`src/rtl/iob_ka10_pkg.sv`:
```
// Shared definitions for the KA10 IO bus master: IOT op codes, FSM states,
// device codes and the state down-counter load helper.
package iob_ka10_pkg;

    localparam logic [2:0] IOB_DATAO   = 3'd0;
    localparam logic [2:0] IOB_CONO    = 3'd1;
    localparam logic [2:0] IOB_DATAI   = 3'd2;
    localparam logic [2:0] IOB_CONI    = 3'd3;
    localparam logic [2:0] IOB_CONSZ   = 3'd4;
    localparam logic [2:0] IOB_CONSO   = 3'd5;
    localparam logic [2:0] IOB_IORESET = 3'd6;
    localparam logic [2:0] IOB_NOP     = 3'd7;

    typedef logic [2:0] iob_state_t;

    localparam iob_state_t ST_IDLE  = 3'd0;
    localparam iob_state_t ST_SETUP = 3'd1;
    localparam iob_state_t ST_CLR   = 3'd2;
    localparam iob_state_t ST_GAP   = 3'd3;
    localparam iob_state_t ST_SET   = 3'd4;
    localparam iob_state_t ST_READ  = 3'd5;
    localparam iob_state_t ST_RST   = 3'd6;
    localparam iob_state_t ST_DONE  = 3'd7;

    localparam logic [3:9] IOB_DEV_TTY = 7'b001_010_0;

    localparam int IOB_CNT_W = 16;

    // Each timed state runs for n cycles, so its counter starts at n-1.
    function automatic logic [IOB_CNT_W-1:0] iob_cnt_load(input int n);
        return IOB_CNT_W'(n - 1);
    endfunction

endpackage

```
`src/rtl/iob_sync7.sv`:
```
// Two-flop synchroniser for the seven device PI request lines.
module iob_sync7 (
    input  logic       clk,
    input  logic       reset,
    input  logic [1:7] d,
    output logic [1:7] q
);

    logic [1:7] meta_p0;

    always_ff @(posedge clk or negedge reset) begin
        if (!reset) begin
            meta_p0 <= '0;
            q       <= '0;
        end else begin
            meta_p0 <= d;
            q       <= meta_p0;
        end
    end

endmodule

```
`src/rtl/iob_master_ka10.sv`:
```
// KA10 IO bus initiator: sequences one IOT at a time onto the bus levels and
// returns read data / skip results; also synchronises the PI request lines.
module iob_master_ka10
    import iob_ka10_pkg::*;
#(
    parameter int SETUP_CYC = 2,
    parameter int CLR_CYC   = 4,
    parameter int GAP_CYC   = 2,
    parameter int SET_CYC   = 4,
    parameter int RD_CYC    = 4,
    parameter int RST_CYC   = 8,
    parameter int PWR_DLY   = 16
) (
    input  logic        clk,
    input  logic        reset,
    input  logic        cmd_valid,
    output logic        cmd_ready,
    input  logic [2:0]  cmd_op,
    input  logic [3:9]  cmd_dev,
    input  logic [0:35] cmd_data,
    output logic        rsp_valid,
    output logic [0:35] rsp_data,
    output logic        rsp_skip,
    output logic        iobus_iob_poweron,
    output logic        iobus_iob_reset,
    output logic        iobus_datao_clear,
    output logic        iobus_datao_set,
    output logic        iobus_cono_clear,
    output logic        iobus_cono_set,
    output logic        iobus_iob_fm_datai,
    output logic        iobus_iob_fm_status,
    output logic [3:9]  iobus_ios,
    output logic [0:35] iobus_iob_in,
    input  logic [0:35] iobus_iob_out,
    input  logic [1:7]  iobus_pi_req,
    output logic [1:7]  pi_req_sync
);

    if (SETUP_CYC < 1 || CLR_CYC < 1 || GAP_CYC < 1 || SET_CYC < 1 ||
        RD_CYC < 1 || RST_CYC < 1 || PWR_DLY < 1) begin : g_bad_cycle_count
        $error("iob_master_ka10: all cycle-count parameters must be >= 1");
    end

    iob_state_t           state;
    logic [IOB_CNT_W-1:0] cnt;
    logic [IOB_CNT_W-1:0] pwr_cnt;
    logic                 poweron_q;
    logic [2:0]           op_q;
    logic [3:9]           dev_q;
    logic [0:35]          data_q;
    logic                 hold_q;
    logic                 is_write;
    logic                 accept;

    assign is_write = (op_q == IOB_DATAO) || (op_q == IOB_CONO);
    assign accept   = cmd_valid && cmd_ready;

    function automatic logic skip_calc(input logic [2:0] op, input logic [0:35] sample,
                                       input logic [0:35] mask);
        logic any_set;
        any_set = |(sample[18:35] & mask[18:35]);
        case (op)
            IOB_CONSZ: return !any_set;
            IOB_CONSO: return any_set;
            default:   return 1'b0;
        endcase
    endfunction

    // Power-on delay restarts from zero every time reset is asserted.
    always_ff @(posedge clk or negedge reset) begin
        if (!reset) begin
            pwr_cnt   <= '0;
            poweron_q <= 1'b0;
        end else if (!poweron_q) begin
            if (pwr_cnt == iob_cnt_load(PWR_DLY)) poweron_q <= 1'b1;
            else                                  pwr_cnt   <= pwr_cnt + 1'b1;
        end
    end

    always_ff @(posedge clk or negedge reset) begin
        if (!reset) begin
            state    <= ST_IDLE;
            cnt      <= '0;
            op_q     <= IOB_NOP;
            dev_q    <= '0;
            data_q   <= '0;
            hold_q   <= 1'b0;
            rsp_data <= '0;
            rsp_skip <= 1'b0;
        end else begin
            case (state)
                ST_IDLE: if (accept) begin
                    op_q     <= cmd_op;
                    dev_q    <= cmd_dev;
                    data_q   <= cmd_data;
                    hold_q   <= 1'b0;
                    rsp_data <= '0;
                    rsp_skip <= 1'b0;
                    case (cmd_op)
                        IOB_NOP:     state <= ST_DONE;
                        IOB_IORESET: begin state <= ST_RST;   cnt <= iob_cnt_load(RST_CYC);   end
                        default:     begin state <= ST_SETUP; cnt <= iob_cnt_load(SETUP_CYC); end
                    endcase
                end
                // SETUP is revisited for one hold cycle after SET so ios/iob_in
                // outlast the set strobe.
                ST_SETUP:
                    if (cnt != '0) cnt <= cnt - 1'b1;
                    else if (hold_q) state <= ST_DONE;
                    else if (is_write) begin state <= ST_CLR;  cnt <= iob_cnt_load(CLR_CYC); end
                    else               begin state <= ST_READ; cnt <= iob_cnt_load(RD_CYC);  end
                ST_CLR:
                    if (cnt != '0) cnt <= cnt - 1'b1;
                    else begin state <= ST_GAP; cnt <= iob_cnt_load(GAP_CYC); end
                ST_GAP:
                    if (cnt != '0) cnt <= cnt - 1'b1;
                    else begin state <= ST_SET; cnt <= iob_cnt_load(SET_CYC); end
                ST_SET:
                    if (cnt != '0) cnt <= cnt - 1'b1;
                    else begin state <= ST_SETUP; cnt <= '0; hold_q <= 1'b1; end
                ST_READ:
                    if (cnt != '0) cnt <= cnt - 1'b1;
                    else begin
                        state    <= ST_DONE;
                        rsp_data <= iobus_iob_out;
                        rsp_skip <= skip_calc(op_q, iobus_iob_out, data_q);
                    end
                ST_RST:
                    if (cnt != '0) cnt <= cnt - 1'b1;
                    else state <= ST_DONE;
                default: state <= ST_IDLE;
            endcase
        end
    end

    // Levels decode straight from the state register so reset drops them at once.
    assign cmd_ready           = poweron_q && (state == ST_IDLE);
    assign rsp_valid           = (state == ST_DONE);
    assign iobus_iob_poweron   = poweron_q;
    assign iobus_iob_reset     = (state == ST_RST);
    assign iobus_datao_clear   = (state == ST_CLR)  && (op_q == IOB_DATAO);
    assign iobus_cono_clear    = (state == ST_CLR)  && (op_q == IOB_CONO);
    assign iobus_datao_set     = (state == ST_SET)  && (op_q == IOB_DATAO);
    assign iobus_cono_set      = (state == ST_SET)  && (op_q == IOB_CONO);
    assign iobus_iob_fm_datai  = (state == ST_READ) && (op_q == IOB_DATAI);
    assign iobus_iob_fm_status = (state == ST_READ) && (op_q != IOB_DATAI);

    always_comb begin
        iobus_ios    = '0;
        iobus_iob_in = '0;
        if (state == ST_SETUP || state == ST_CLR || state == ST_GAP ||
            state == ST_SET || state == ST_READ) begin
            iobus_ios = dev_q;
            if (is_write) iobus_iob_in = data_q;
        end
    end

    iob_sync7 u_pi_sync (
        .clk   (clk),
        .reset (reset),
        .d     (iobus_pi_req),
        .q     (pi_req_sync)
    );

endmodule

```
`config.mk`:
```
export PLATFORM = ihp-sg13g2
export DESIGN_NAME = iob_master_ka10
export DESIGN_NICKNAME = d
export VERILOG_FILES = /design/src/rtl/iob_ka10_pkg.sv /design/src/rtl/iob_sync7.sv /design/src/rtl/iob_master_ka10.sv
export SDC_FILE = /design/constraint.sdc
export NUM_CORES = 1
export LEC_CHECK = 0
export ABC_AREA = 0
export BUFFER_PORTS_ARGS = -buffer_cell sg13g2_buf_4
export CAP_MARGIN = 20
export CORE_MARGIN = 20
export CORE_UTILIZATION = 45
export CTS_CLUSTER_SIZE = 4
export DETAILED_ROUTE_END_ITERATION = 8
export GPL_TIMING_DRIVEN = 0
export PLACE_DENSITY = 0.72
export SLEW_MARGIN = 15
export SYNTH_ARGS = -nofsm -noshare
export SYNTH_HDL_FRONTEND = slang
export SYNTH_SLANG_ARGS = --single-unit
export TNS_END_PERCENT = 1
```
`constraint.sdc`:
```
create_clock -name clk -period 2.3 [get_ports clk]
set_clock_uncertainty 0.15 [all_clocks]
set_input_delay 0 -clock clk [delete_from_list [all_inputs] [get_ports clk]]
set_output_delay 0 -clock clk [all_outputs]
set_load 0.005 [all_outputs]
```
After elaboration in Yosys (flattened, before gate mapping) --
Index checks and enable logic that the tools add are counted.
Word-level totals: register bits 134, input port bits 92, logic and storage cells 103, output and inout port bits 97
Cells by class: bitwise logic cells 3, mux-type cells 33, eq/ne operators 25, reduce and logical (&&, ||, !) cells 28, $add $sub $neg 2
Operator list (count):
- two-way mux 36 bit | 4
- two-way mux 16 bit | 7
- one-hot mux 16 bit (6 select lines) | 1
- one-hot mux 36 bit (2 select lines) | 1
- one-hot mux 16 bit (2 select lines) | 1
- == test 3 bit (second input constant) | 8
- two-way mux 3 bit | 8
- AND 18 bit | 1
- one-hot mux 3 bit (6 select lines) | 1
- OR reduction 18 bit | 1
- adder 16 x 1 -> 16 bit (second input constant) | 1
- == test 16 x 4 -> 1 bit (second input constant) | 1
- inequality test 2 bit (second input constant) | 8
- nonzero test 16 bit | 1
- subtractor 16 x 1 -> 16 bit (second input constant) | 1
- == test 3 x 2 -> 1 bit (second input constant) | 3
- logical AND 1 bit | 8
- two-way mux 7 bit | 1
- == test 3 x 1 -> 1 bit (second input constant) | 2
- logical NOT 3 bit | 2
- one-hot mux 1 bit (2 select lines) | 3
- one-hot mux 3 bit (2 select lines) | 1
- AND reduction 3 bit | 2
- AND reduction 6 bit | 1
- other kinds (12) | 23

Longest topological paths before layout --
Gate-level depths: netlist (run 1).
depth after elaboration 6, mapped depth 10, depth with buffers taken out 6

Modules after synthesis --
Synthesis (run 1) repeated with hierarchy kept, for this count alone.
Second synthesis, totals: cell total of the unflattened synthesis 587, area, all modules 11143.5 µm²
By module, submodules not included:
- iob_master_ka10 | seq. area each 5878.7 µm², instances 1, cells an instance 573, area an instance 10457.7 µm²
- iob_sync7 | seq. area each 685.8 µm², instances 1, cells an instance 14, area an instance 685.8 µm²

Worst setup path before layout (run 1) --
OpenSTA, ideal clock, no wires.
kind flip-flop to flip-flop, start point reg cnt[0], end point reg cnt[13], buffers on the path 4, arrival time 1223 ps, setup time 129 ps, required time 2021 ps, slack 798 ps, clock period less this slack 1502 ps, cell stages (with the launch flop) 11, cells stage by stage dfrbpq_1 > or4_1 > nor4_2 > buf_8 > and2_1 > buf_2 > a21o_1 > buf_8 > buf_8 > o21ai_1 > o21ai_1
On the way: cells in the longest elaborated chain, start to end 3, elaborated cells between the ends (all ways) 11, those cells by class add/sub (1); eq/ne (2); mux (6); reduce/logical (2)
Ends and longest elaborated chain:
- from (decl) | line iob_master_ka10.sv:45 | logic [IOB_CNT_W-1:0] cnt;
- from (signal assigned) | line iob_master_ka10.sv:108 | if (cnt != '0) cnt <= cnt - 1'b1;
- from (signal assigned) | line iob_master_ka10.sv:113 | if (cnt != '0) cnt <= cnt - 1'b1;
- from (signal assigned) | line iob_master_ka10.sv:116 | if (cnt != '0) cnt <= cnt - 1'b1;
- subtractor 16 x 1 -> 16 bit / nonzero test 16 bit (equally long branches)
- two-way mux 16 bit (tied with other cells) | line iob_master_ka10.sv:108
- one-hot mux 16 bit (6 select lines) / AND reduction 5 bit (equally long branches)
Parallel ways exist; a longest one is shown, timed or not. The select of a mux whose other input is x is not followed. A chain may end at the register's enable or synchronous reset.

Worst setup path after layout (run 1) --
start point reg cnt[0], end point reg rsp_data[6] (netlist name)
On the way: cells in the longest elaborated chain, start to end 3
Ends and longest elaborated chain:
- nonzero test 16 bit | line iob_master_ka10.sv:122 | if (cnt != '0) cnt <= cnt - 1'b1;
- inequality test 2 bit (no line)
- AND reduction 3 bit (no line)
- to (signal assigned) | line iob_master_ka10.sv:125 | rsp_data <= iobus_iob_out;
- to (decl) | line iob_master_ka10.sv:22 | output logic [0:35] rsp_data,
No other way between the ends.

==> run_results.csv, run 1 <==
group,metric,value,unit
global_routing,grt_pass1_vias,5929,
cts,cts_tree,"built",
place,hpwl,20590,um
timing,finalSetupViolCount,0,
pwr,p_per_area,551.2,nW/um^2
global_routing,gr-total-overflow,0,
routing,drc,0,
cells_and_area,utilization,0.7397,
outcome,status,"finished with violations",
logic_synthesis,synth_area_per_cell,19.17,sq um
cts,clk_pin_slew_worst_paths,30,ps
floorplanning,fp.dieH,196.0,um
setup_path,critical_path_required,2400,ps
cells_and_area,fillCellCount,926,
logic_synthesis,yosysWarnings,1,
place,placed_area,14040,sq um
setup_path,cp_data_arrival_time,2270,ps
cts,cts_num_sinks,134,
floorplanning,nWellTaps,0,
floorplanning,die_area,38400,sq um
timing,hold_viol,0,
logic_synthesis,synthesis.nets,663,
cells_and_area,diodes,0,
logic_synthesis,synthCells,571,
pwr,peakVddDrop,8.204,mV
cts,cts_buffers,49,
pwr,leakage,581.9,nW
cts,cts-root-buf,"buf_8",
logic_synthesis,synth_area,10940,sq um
timing,max_slew_margin,0.8849,
setup_path,critPathMaxFanout,8,
timing,finalSetupTns,0,ps
place,port-buffer-count,188,
floorplanning,start_util,0.4654,
timing,worst_pin_slew,288.5,ps
floorplanning,fp.dieW,196.0,um
timing,final-max-slew-violation-count,0,
cts,cts_setup_buffers,0,
global_routing,grt_use_total,0.1050,
cts,clk_latency,370,ps
setup_path,cp-start-kind,"flop",
routing,postRouteAntennaNets,0,
routing,dr_total_vias,5635,
global_routing,grt_max_degree,17,
timing,period_share,0.9447,
setup_path,crit_top_cell,"buf_2",
logic_synthesis,ys_seq_elements,134,
cts,clock_path_buffers,3,
floorplanning,boundaryPins,189,
cells_and_area,drive_gt1_frac,0.2957,
cells_and_area,finalNetCount,1062,
cells_and_area,area_delta_synth_final,58.94,%
logic_synthesis,ys.flop_type,"dfrbpq_1",
cts,htree_levels,5,
setup_path,crit_slowest_cell,"dlygate4sd3_1",
timing,rsz0062_at_grt,"no",
cells_and_area,multi_input_area,3692,sq um
logic_synthesis,synthDistinctLibCells,29,
routing,routed_wl,30430,um
setup_path,worstPathCellList,"or4_1, nor4_2, buf_8, buf_2, and2_1, buf_2, nand2b_1, buf_4, buf_2, buf_4, o21ai_1, dlygate4sd3_1",
timing,fanout_violations,1,
setup_path,path_class,"reg2reg",
setup_path,critPathMaxStageDelay,380,ps
flow_run,maxCapViolCount,0,
logic_synthesis,yosysSeqAreaShare,0.5998,
timing,hold_ws,37.97,ps
floorplanning,core,23510,sq um
cells_and_area,finalInstanceArea,17390,sq um
routing,drtPass1Iterations,4,
cells_and_area,ff_latch_area,6565,sq um
timing,timing.fmax,460.2,MHz
outcome,violations,"max-fanout violations",
timing,min_period,2173,ps
global_routing,antenna_found_initial,0,
place,place.gp.congestion,0.5980,
floorplanning,rows,40,
global_routing,grt_pass1_wl,45760,um
worst_hold_path,min_path_type,"in2reg",
pwr,totalPowerFinal,9.588,mW
routing,routed_via_density,5.785,
routing,drtIter0Drc,353,
routing,wl_per_cell,31.24,um
setup_path,endpoint_kind,"flop",
==> sequential cells by signal, summed over array words and instances, names as in the netlist <==
name,flops
data_q,36
rsp_data,36
cnt,16
pwr_cnt,16
dev_q,7
u_pi_sync.meta_p0,7
u_pi_sync.q,7
op_q,3
state,3
hold_q,1
iobus_iob_poweron,1
rsp_skip,1
==> Yosys cell counts, types with 8 or more instances <==
| library cell | count | share of area |
|---|---|---|
| a21oi_1 | 16 | 0.013 |
| mux2_1 | 44 | 0.073 |
| dfrbpq_1 | 134 | 0.60 |
| and2_1 | 51 | 0.042 |
| nor3_1 | 8 | 0.0066 |
| nand3_1 | 49 | 0.041 |
| inv_1 | 55 | 0.027 |
| nor2_1 | 21 | 0.014 |
| o21ai_1 | 65 | 0.054 |
| xnor2_1 | 13 | 0.017 |
| a22oi_1 | 11 | 0.011 |
| nand2_1 | 27 | 0.018 |
| buf_2 | 23 | 0.019 |
| buf_4 | 8 | 0.011 |
==> power by group <==
| group | internal, mW | switching [mW] |
|---|---|---|
| combinational | 1.31 | 1.02 |
| clock | 2.07 | 0.895 |
| sequential | 4.03 | 0.267 |
==> final cells by class <==
| class | count | share of cell area |
|---|---|---|
| inverter | 55 | 0.01721 |
| clock buffer | 49 | 0.08647 |
| sequential | 134 | 0.3774 |
| clock inverter | 6 | 0.001878 |
| multi-input combinational | 348 | 0.2123 |
| buffer | 34 | 0.02305 |
| timing repair buffer | 348 | 0.2817 |
==> repair_timing <==
item	4_1_cts	5_1_grt
gates resized for setup	3	11
pin swaps	0	0
hold buffers	109	0
cloned	0	0
endpoints found under the setup margin	24	35
endpoints found under the hold margin	107	0
==> critical path, delay by kind of cell, from the launching register on <==
kind	cells	cell delay, ps
AO/OA/AOI/OAI	1	70
buffers and inverters	7	1010
flip-flops	1	200
AND/OR/NAND/NOR	4	620
==> worst paths after layout <==
check                                     start  cells after the start             end  slack [ps]
min reg2reg                u_pi_sync.meta_p0[1]                      0  u_pi_sync.q[1]          40
min                            iobus_iob_out[9]                      4     rsp_data[9]          40
min in group asynchronous                 reset                      3      data_q[33]         170
max                                      cnt[0]                     12     rsp_data[6]         130
max in group asynchronous                 reset                      6      pwr_cnt[0]         920
max reg2reg                              cnt[0]                     12     rsp_data[6]         130
==> stage by stage <==
| step | worst slack (ps) | instances |
|---|---|---|
| floorplan | 798.1 | 571 |
| global placement | 676.3 | 759 |
| detailed placement | 56.35 | 810 |
| CTS | 12.32 | 974 |
| global route | 19.69 | 974 |
| finish | 127.2 | 974 |
==> layout by cell type, fill, tap and decap left out, types with 11 or more instances in the layout <==
master,synthesis,layout
buf_4,8,197
dfrbpq_1,134,134
dlygate4sd3_1,0,109
o21ai_1,65,65
inv_1,55,61
and2_1,51,51
nand3_1,49,49
mux2_1,44,44
buf_1,0,39
buf_8,3,36
buf_2,23,34
nand2_1,27,27
nor2_1,21,21
a21oi_1,16,16
buf_16,0,16
xnor2_1,13,13
a22oi_1,11,11
==> layer usage <==
metal	wire, um	GRT usage	share of wire
Metal2	16750	0.2744	0.55
Metal3	12920	0.1576	0.42
Metal4	759	0.001606	0.025
Metal5	0	0	0
==> cell families (layout without fill, tap and decap cells) <==
family                    Yosys count  in the layout  synth area share
and+or+nand+nor                   191            191            0.1583
DFF                               134            134            0.5998
AOI/OAI and AO/OA                  95             95           0.08153
buffers and inverters              89            492           0.06350
muxes                              44             44           0.07295
xor gates and xnor gates           18             18           0.02387
(Power assumes the default switching activity.)
==> run 2: changes to the inputs <==
Settings changed: PLACE_DENSITY 0.72 to 0.71, SYNTH_HIERARCHICAL set to 1.
==> run 2 against run 1 <==
Net effect: critical path depth unchanged; the flow still finishes with violations (max-fanout violations); worst setup slack better by 37 ps; count of clock-buffer cells in the layout unchanged; synthesized cell count up 2.8%; flip-flop and latch count unchanged; via count up 2.7%; global-route usage down 0.25 points; die area up 1.4%; power down 8.1%.
==> run_results.csv, run 2 <==
group,metric,value,unit
outcome,status,"finished with violations",
outcome,violations,"max-fanout violations",
cts,cts_num_sinks,134,
setup_path,r2r_start,"cnt[0]",
floorplanning,fp.dieW,197.4,um
setup_path,cp_data_arrival_time,1990,ps
routing,routed_via_density,5.921,
global_routing,gr-total-overflow,0,
logic_synthesis,synth_largest_area_cell,"dfrbpq_1",
setup_path,worst-path-stages,12,
logic_synthesis,synth_area_leaders,"dfrbpq_1 59%, mux2_1 7.2%, nand2_1 6.5%, o21ai_1 5.8%, and2_1 4.1%",
logic_synthesis,synth_xor_area_frac,0.02084,
setup_path,crit_top_cell,"buf_1",
timing,period_share,0.9287,
setup_path,critPathMaxStageDelay,180,ps
setup_path,worstPathCellList,"buf_2, nor3_2, buf_1, nor2b_1, buf_2, and2_1, buf_1, buf_2, buf_1, buf_1, and2_1, buf_4",
cts,cts_buffers,49,
cells_and_area,utilization,0.7320,
logic_synthesis,synthesis.nets,679,
timing,timing.fmax,468.2,MHz
pwr,leakage,591.9,nW
cts,clock_path_buffers,3,
worst_hold_path,min_path_type,"in2reg",
logic_synthesis,yosysTopAreaCellShare,0.5891,
cts,cts_setup_buffers,0,
timing,final-max-slew-violation-count,0,
logic_synthesis,synth-compound-area-share,0.09016,
logic_synthesis,synth_common_cells,"134 x dfrbpq_1, 100 x nand2_1, 71 x o21ai_1, 50 x and2_1, 44 x mux2_1",
setup_path,cp-startpoint,"state[1]",
routing,drc,0,
cells_and_area,area_delta_synth_final,55.89,%
floorplanning,nWellTaps,0,
worst_hold_path,min_path_cells,4,
setup_path,worst_r2r_path_depth,12,
logic_synthesis,muxShareOfSynthArea,0.07522,
place,placed_area,14230,sq um
routing,drtPass1Iterations,4,
cells_and_area,top_regs,"data_q (36), rsp_data (36)",
place,hpwl,21380,um
logic_synthesis,yosysWarnings,4,
floorplanning,boundaryPins,189,
timing,rsz0062_at_grt,"no",
floorplanning,core,23730,sq um
cells_and_area,drive_gt1_frac,0.2805,
setup_path,critPathMaxFanout,8,
logic_synthesis,synth_comb_area_leader,"simple AND/OR/NAND/NOR gates",
pwr,peakVddDrop,19.28,mV
cells_and_area,finalInstanceArea,17370,sq um
logic_synthesis,synth_area_per_cell,18.98,sq um
timing,finalSetupViolCount,0,
cts,cts-root-buf,"buf_8",
routing,wl_per_cell,30.73,um
logic_synthesis,synth_area,11140,sq um
global_routing,antenna_found_initial,0,
place,port-buffer-count,188,
routing,routed_wl,30030,um
global_routing,grt_pass1_vias,6034,
setup_path,worst-path-buf-inv,8,
setup_path,cp-start-kind,"flop",
setup_path,crit_slowest_cell,"buf_1",
global_routing,grt_max_degree,17,
logic_synthesis,ys.flop_type,"dfrbpq_1",
global_routing,grt_pass1_wl,45040,um
worst_hold_path,hp-start,"iobus_iob_out[3]",
routing,drtIter0Drc,323,
floorplanning,start_util,0.4696,
setup_path,critical_path_required,2150,ps
cells_and_area,mostFrequentLayoutCells,"193 x buf_4, 134 x dfrbpq_1, 100 x nand2_1, 98 x dlygate4sd3_1, 71 x o21ai_1",
pwr,p_per_area,507.1,nW/um^2
cells_and_area,fillCellCount,945,
logic_synthesis,synthDistinctLibCells,38,
floorplanning,rows,40,
setup_path,path_class,"reg2out",
logic_synthesis,ys_seq_elements,134,
global_routing,use_metal2,0.2742,
logic_synthesis,yosysSeqAreaShare,0.5891,
cts,clk_pin_slew_worst_paths,30,ps
flow_run,maxCapViolCount,0,
floorplanning,die_area,38950,sq um
cts,cts_tree,"built",
global_routing,grtUsagemetal3,0.1451,
timing,min_period,2136,ps
routing,dr_total_vias,5785,
routing,postRouteAntennaNets,0,
timing,worst_pin_slew,334.6,ps
setup_path,crit_family,"buffers and inverters",
cells_and_area,finalNetCount,1065,
logic_synthesis,synth.most_common_cell,"dfrbpq_1",
global_routing,grt-busiest-layer,"Metal2",
timing,finalSetupTns,0,ps
place,place.gp.congestion,0.5674,
global_routing,grt_use_total,0.1025,
cells_and_area,layout.cells.most_common,"buf_4",
timing,hold_viol,0,
cells_and_area,diodes,0,
floorplanning,fp.dieH,197.4,um
setup_path,endpoint_kind,"output pin",
cts,htree_levels,5,
global_routing,grtUsagemetal4,0.006505,
timing,max_slew_margin,0.8666,
cts,clk_latency,370,ps
logic_synthesis,synth_simple_gate_area_frac,0.1843,
timing,fanout_violations,1,
logic_synthesis,synthCells,587,
[run 2: layout make-up]
| type | instances | area (sq um) | area share |
|---|---|---|---|
| clock buffer | 49 | 1504 | 0.08658 |
| clock inverter | 6 | 32.66 | 0.001880 |
| inverter | 12 | 65.32 | 0.003760 |
| timing repair buffer | 335 | 4690 | 0.2700 |
| sequential | 134 | 6565 | 0.3779 |
| multi-input combinational | 402 | 4130 | 0.2377 |
| buffer | 39 | 386.5 | 0.02225 |
[run 2: worst reg2reg max path, delay by kind of cell, from the launching register on]
| kind | cells | stage delay (ps) |
|---|---|---|
| AO/OA/AOI/OAI | 1 | 50 |
| buffers and inverters | 6 | 820 |
| flip-flops | 1 | 180 |
| AND/OR/NAND/NOR | 5 | 770 |
[run 2: path summary, 6_finish.rpt]
kind	end	slack [ps]
setup / recovery	iobus_iob_in[4]	160
hold / removal	rsp_data[3]	20
setup reg to reg	rsp_data[4]	210
hold reg to reg	u_pi_sync/q[5]	40
max in group asynchronous	dev_q[5]	1020
min in group asynchronous	rsp_skip	200
[run 2: where the power goes]
group	switching, mW	total, mW	internal (mW)
logic	0.769	1.73	0.959
clock network	0.862	2.93	2.07
registers	0.243	4.15	3.91
[run 2: per-layer routing]
layer | share of wire | wire, um
Metal2 | 0.55 | 16450
Metal3 | 0.41 | 12160
Metal4 | 0.046 | 1377
Metal5 | 0.0011 | 34
[run 2: kinds of logic (layout without fill, tap and decap cells)]
family,count (synthesis),in the layout
simple gates,235,235
buf+inv,51,441
flops,134,134
compound gates,105,105
xor+xnor,16,16
mux,46,46
[run 2: what timing repair did]
item                                    in CTS  in global routing
resized for setup                            2                  2
endpoints found under the setup margin      10                 24
hold endpoints to repair                    96                  0
hold buffers                                98                  0
[run 2: stage by stage]
step                      cells  setup slack [ps]  hold slack [ps]  total power [mW]
after floorplan             587             820.5           -117.8             5.023
after global placement      775             574.6           -57.73             5.628
after detailed placement    824             237.2           -58.00             5.727
after CTS                   977             73.95            2.287             8.775
after global routing        977             9.069            3.898             9.133
final                       977             164.0            22.50             8.809
==> run 3: changes to the inputs <==
Settings changed: CORE_UTILIZATION 45 to 40, PLACE_DENSITY 0.71 to unset.
Clock period 2.3 ns to 2.19 ns, I/O delays scaled along.
==> run 3 against run 2 <==
Net effect: the flow still finishes with violations (max-fanout violations); via count decreased by 0.57%; power increased by 5.0%; global-route usage decreased by 1.0 points; non-clock buffer count increased by 2; first-iteration DRC count increased by 4.0%; die area increased by 9.9%; worst setup slack got worse by 16 ps; clock power increased by 5%; count of clock-buffer cells in the layout unchanged; wire length decreased by 2.3%; sequential power increased by 5%; cell count increased by 0.20%; largest cell class unchanged; highest routed layer is now Metal4.
==> run_results.csv, run 3 (same netlist as run 2, synthesis figures left out) <==
group,metric,value,unit
global_routing,grt_max_degree,17,
timing,fanout_violations,1,
setup_path,regToRegSetupSlack,180,ps
setup_path,r2r_end,"rsp_data[24]",
timing,max_slew_margin,0.8808,
routing,drtIter0Drc,336,
cells_and_area,layout.cells.most_common,"buf_4",
cells_and_area,mostFrequentLayoutCells,"197 x buf_4, 134 x dfrbpq_1, 100 x nand2_1, 98 x dlygate4sd3_1, 71 x o21ai_1",
global_routing,gr-total-overflow,0,
worst_hold_path,min_path_type,"in2reg",
pwr,peakVddDrop,8.315,mV
timing,final-max-slew-violation-count,0,
floorplanning,core,27070,sq um
timing,hold_viol,0,
cts,cts_tree,"built",
setup_path,critPathMaxFanout,8,
pwr,combPwrFrac,0.197,
routing,drc,0,
place,hpwl,21730,um
outcome,status,"finished with violations",
setup_path,path_class,"reg2out",
pwr,sw_frac_of_total,0.2109,
timing,period_share,0.9324,
worst_hold_path,min_path_cells,4,
cts,cts-root-buf,"buf_8",
timing,timing.fmax,489.7,MHz
cts,clk_latency,370,ps
outcome,violations,"max-fanout violations",
place,place.gp.congestion,0.5438,
place,placed_area,14240,sq um
floorplanning,die_area,42810,sq um
cts,cts_num_sinks,134,
floorplanning,rows,43,
routing,routed_wl,29350,um
cts,clk_pin_slew_worst_paths,20,ps
cells_and_area,finalNetCount,1067,
cts,htree_levels,5,
routing,dr_total_vias,5752,
cells_and_area,area_delta_synth_final,56.28,%
cells_and_area,diodes,0,
setup_path,r2r_start,"cnt[0]",
global_routing,grt_use_total,0.09202,
floorplanning,boundaryPins,189,
cells_and_area,finalInstanceArea,17420,sq um
timing,rsz0062_at_grt,"no",
cts,cts_buffers,49,
timing,min_period,2042,ps
place,port-buffer-count,188,
pwr,pwr-share-clk,0.332,
pwr,p_per_area,531.0,nW/um^2
routing,drtPass1Iterations,4,
cells_and_area,drive_gt1_frac,0.2840,
global_routing,antenna_found_initial,0,
setup_path,worst_r2r_path_depth,12,
routing,postRouteAntennaNets,0,
timing,hold_ws,25.63,ps
floorplanning,fp.dieW,206.9,um
global_routing,grt_pass1_wl,44330,um
pwr,seqPwrFrac,0.471,
place,post-place-ws,87.10,ps
pwr,switchingPower,1.950,mW
setup_path,endpoint_kind,"output pin",
setup_path,cp-start-kind,"flop",
routing,wl_per_cell,29.98,um
worst_hold_path,hp-start,"iobus_iob_out[9]",
floorplanning,nWellTaps,0,
timing,worst_pin_slew,298.9,ps
global_routing,grt_pass1_vias,6116,
setup_path,cp_data_arrival_time,1890,ps
floorplanning,start_util,0.4116,
cts,clock_path_buffers,3,
timing,final.setup.worst_slack,148.0,ps
setup_path,critical_path_required,2040,ps
routing,routed_via_density,5.875,
worst_hold_path,min_to,"rsp_data[9]",
flow_run,maxCapViolCount,0,
timing,finalSetupViolCount,0,
cts,cts_setup_buffers,0,
pwr,internal_power,7.296,mW
pwr,leakage,785.4,nW
cells_and_area,top_regs,"data_q (36), rsp_data (36)",
floorplanning,fp.dieH,206.9,um
timing,finalSetupTns,0,ps
## run 3: changes by cell type in the layout (fill, tap and decap cells not counted)
cell / delta
buf_4: +4
buf_1: -2
## run 3: critical path, stage by stage, from the launching register on
cell	delay, ps
dfrbpq_1	170
buf_2	120
nor3_2	60
buf_2	140
nor2b_1	80
buf_4	130
and2_1	90
buf_1	90
buf_4	140
buf_1	130
buf_4	150
and2_1	120
buf_4	100
## run 3: final cells by class
class                           count  area (sq um)
Buffer                             39         393.7
Clock buffer                       49          1504
Clock inverter                      6         32.66
Fill cell                        1283          9656
Inverter                           12         65.32
Multi-Input combinational cell    402          4130
Sequential cell                   134          6565
Timing Repair Buffer              337          4727
## run 3: what timing repair did
item / 4_1_cts / 5_1_grt
setup endpoints to repair: 26 / 47
resized for setup: 5 / 7
gates cloned: 0 / 0
hold buffers: 98 / 0
endpoints found under the hold margin: 99 / 0
## run 3: worst max path at each step
stage | from | endpoint | slack (ps) | depth (start not counted)
final | state[1] | iobus_iob_in[24] | 150 | 12
after global routing | state[1] | iobus_iob_in[2] | 2 | 12
after CTS | state[2] | iobus_iob_in[16] | 20 | 12
after detailed placement | cnt[0] | rsp_data[26] | 90 | 12
after global placement | state[2] | data_q[28] | 390 | 7
after floorplan | cnt[0] | cnt[3] | 710 | 9
## run 3: through the flow
stage	instances	utilization	power [mW]
floorplan	587	-	5.275
global placement	775	0.5124	5.932
CTS	979	0.6423	9.230
global route	979	0.6433	9.587
finish	979	0.6433	9.248
detailed placement	826	0.5261	6.025
## run 3: routing by layer
metal,wire [um],vias to the layer above,track usage
Metal5,0,-,0
Metal4,861,0,0.003463
Metal3,12510,127,0.1360
Metal1,-,2885,-
Metal2,15980,2740,0.2411
## run 3: power groups by stage
| stage | Sequential, mW | Combinational [mW] | Clock (mW) |
|---|---|---|---|
| floorplan | 4.29 | 0.982 | 0 |
| global placement | 4.35 | 1.58 | 0 |
| detailed placement | 4.37 | 1.66 | 0 |
| CTS | 4.35 | 1.79 | 3.09 |
| global route | 4.39 | 1.99 | 3.21 |
| finish | 4.35 | 1.82 | 3.07 |
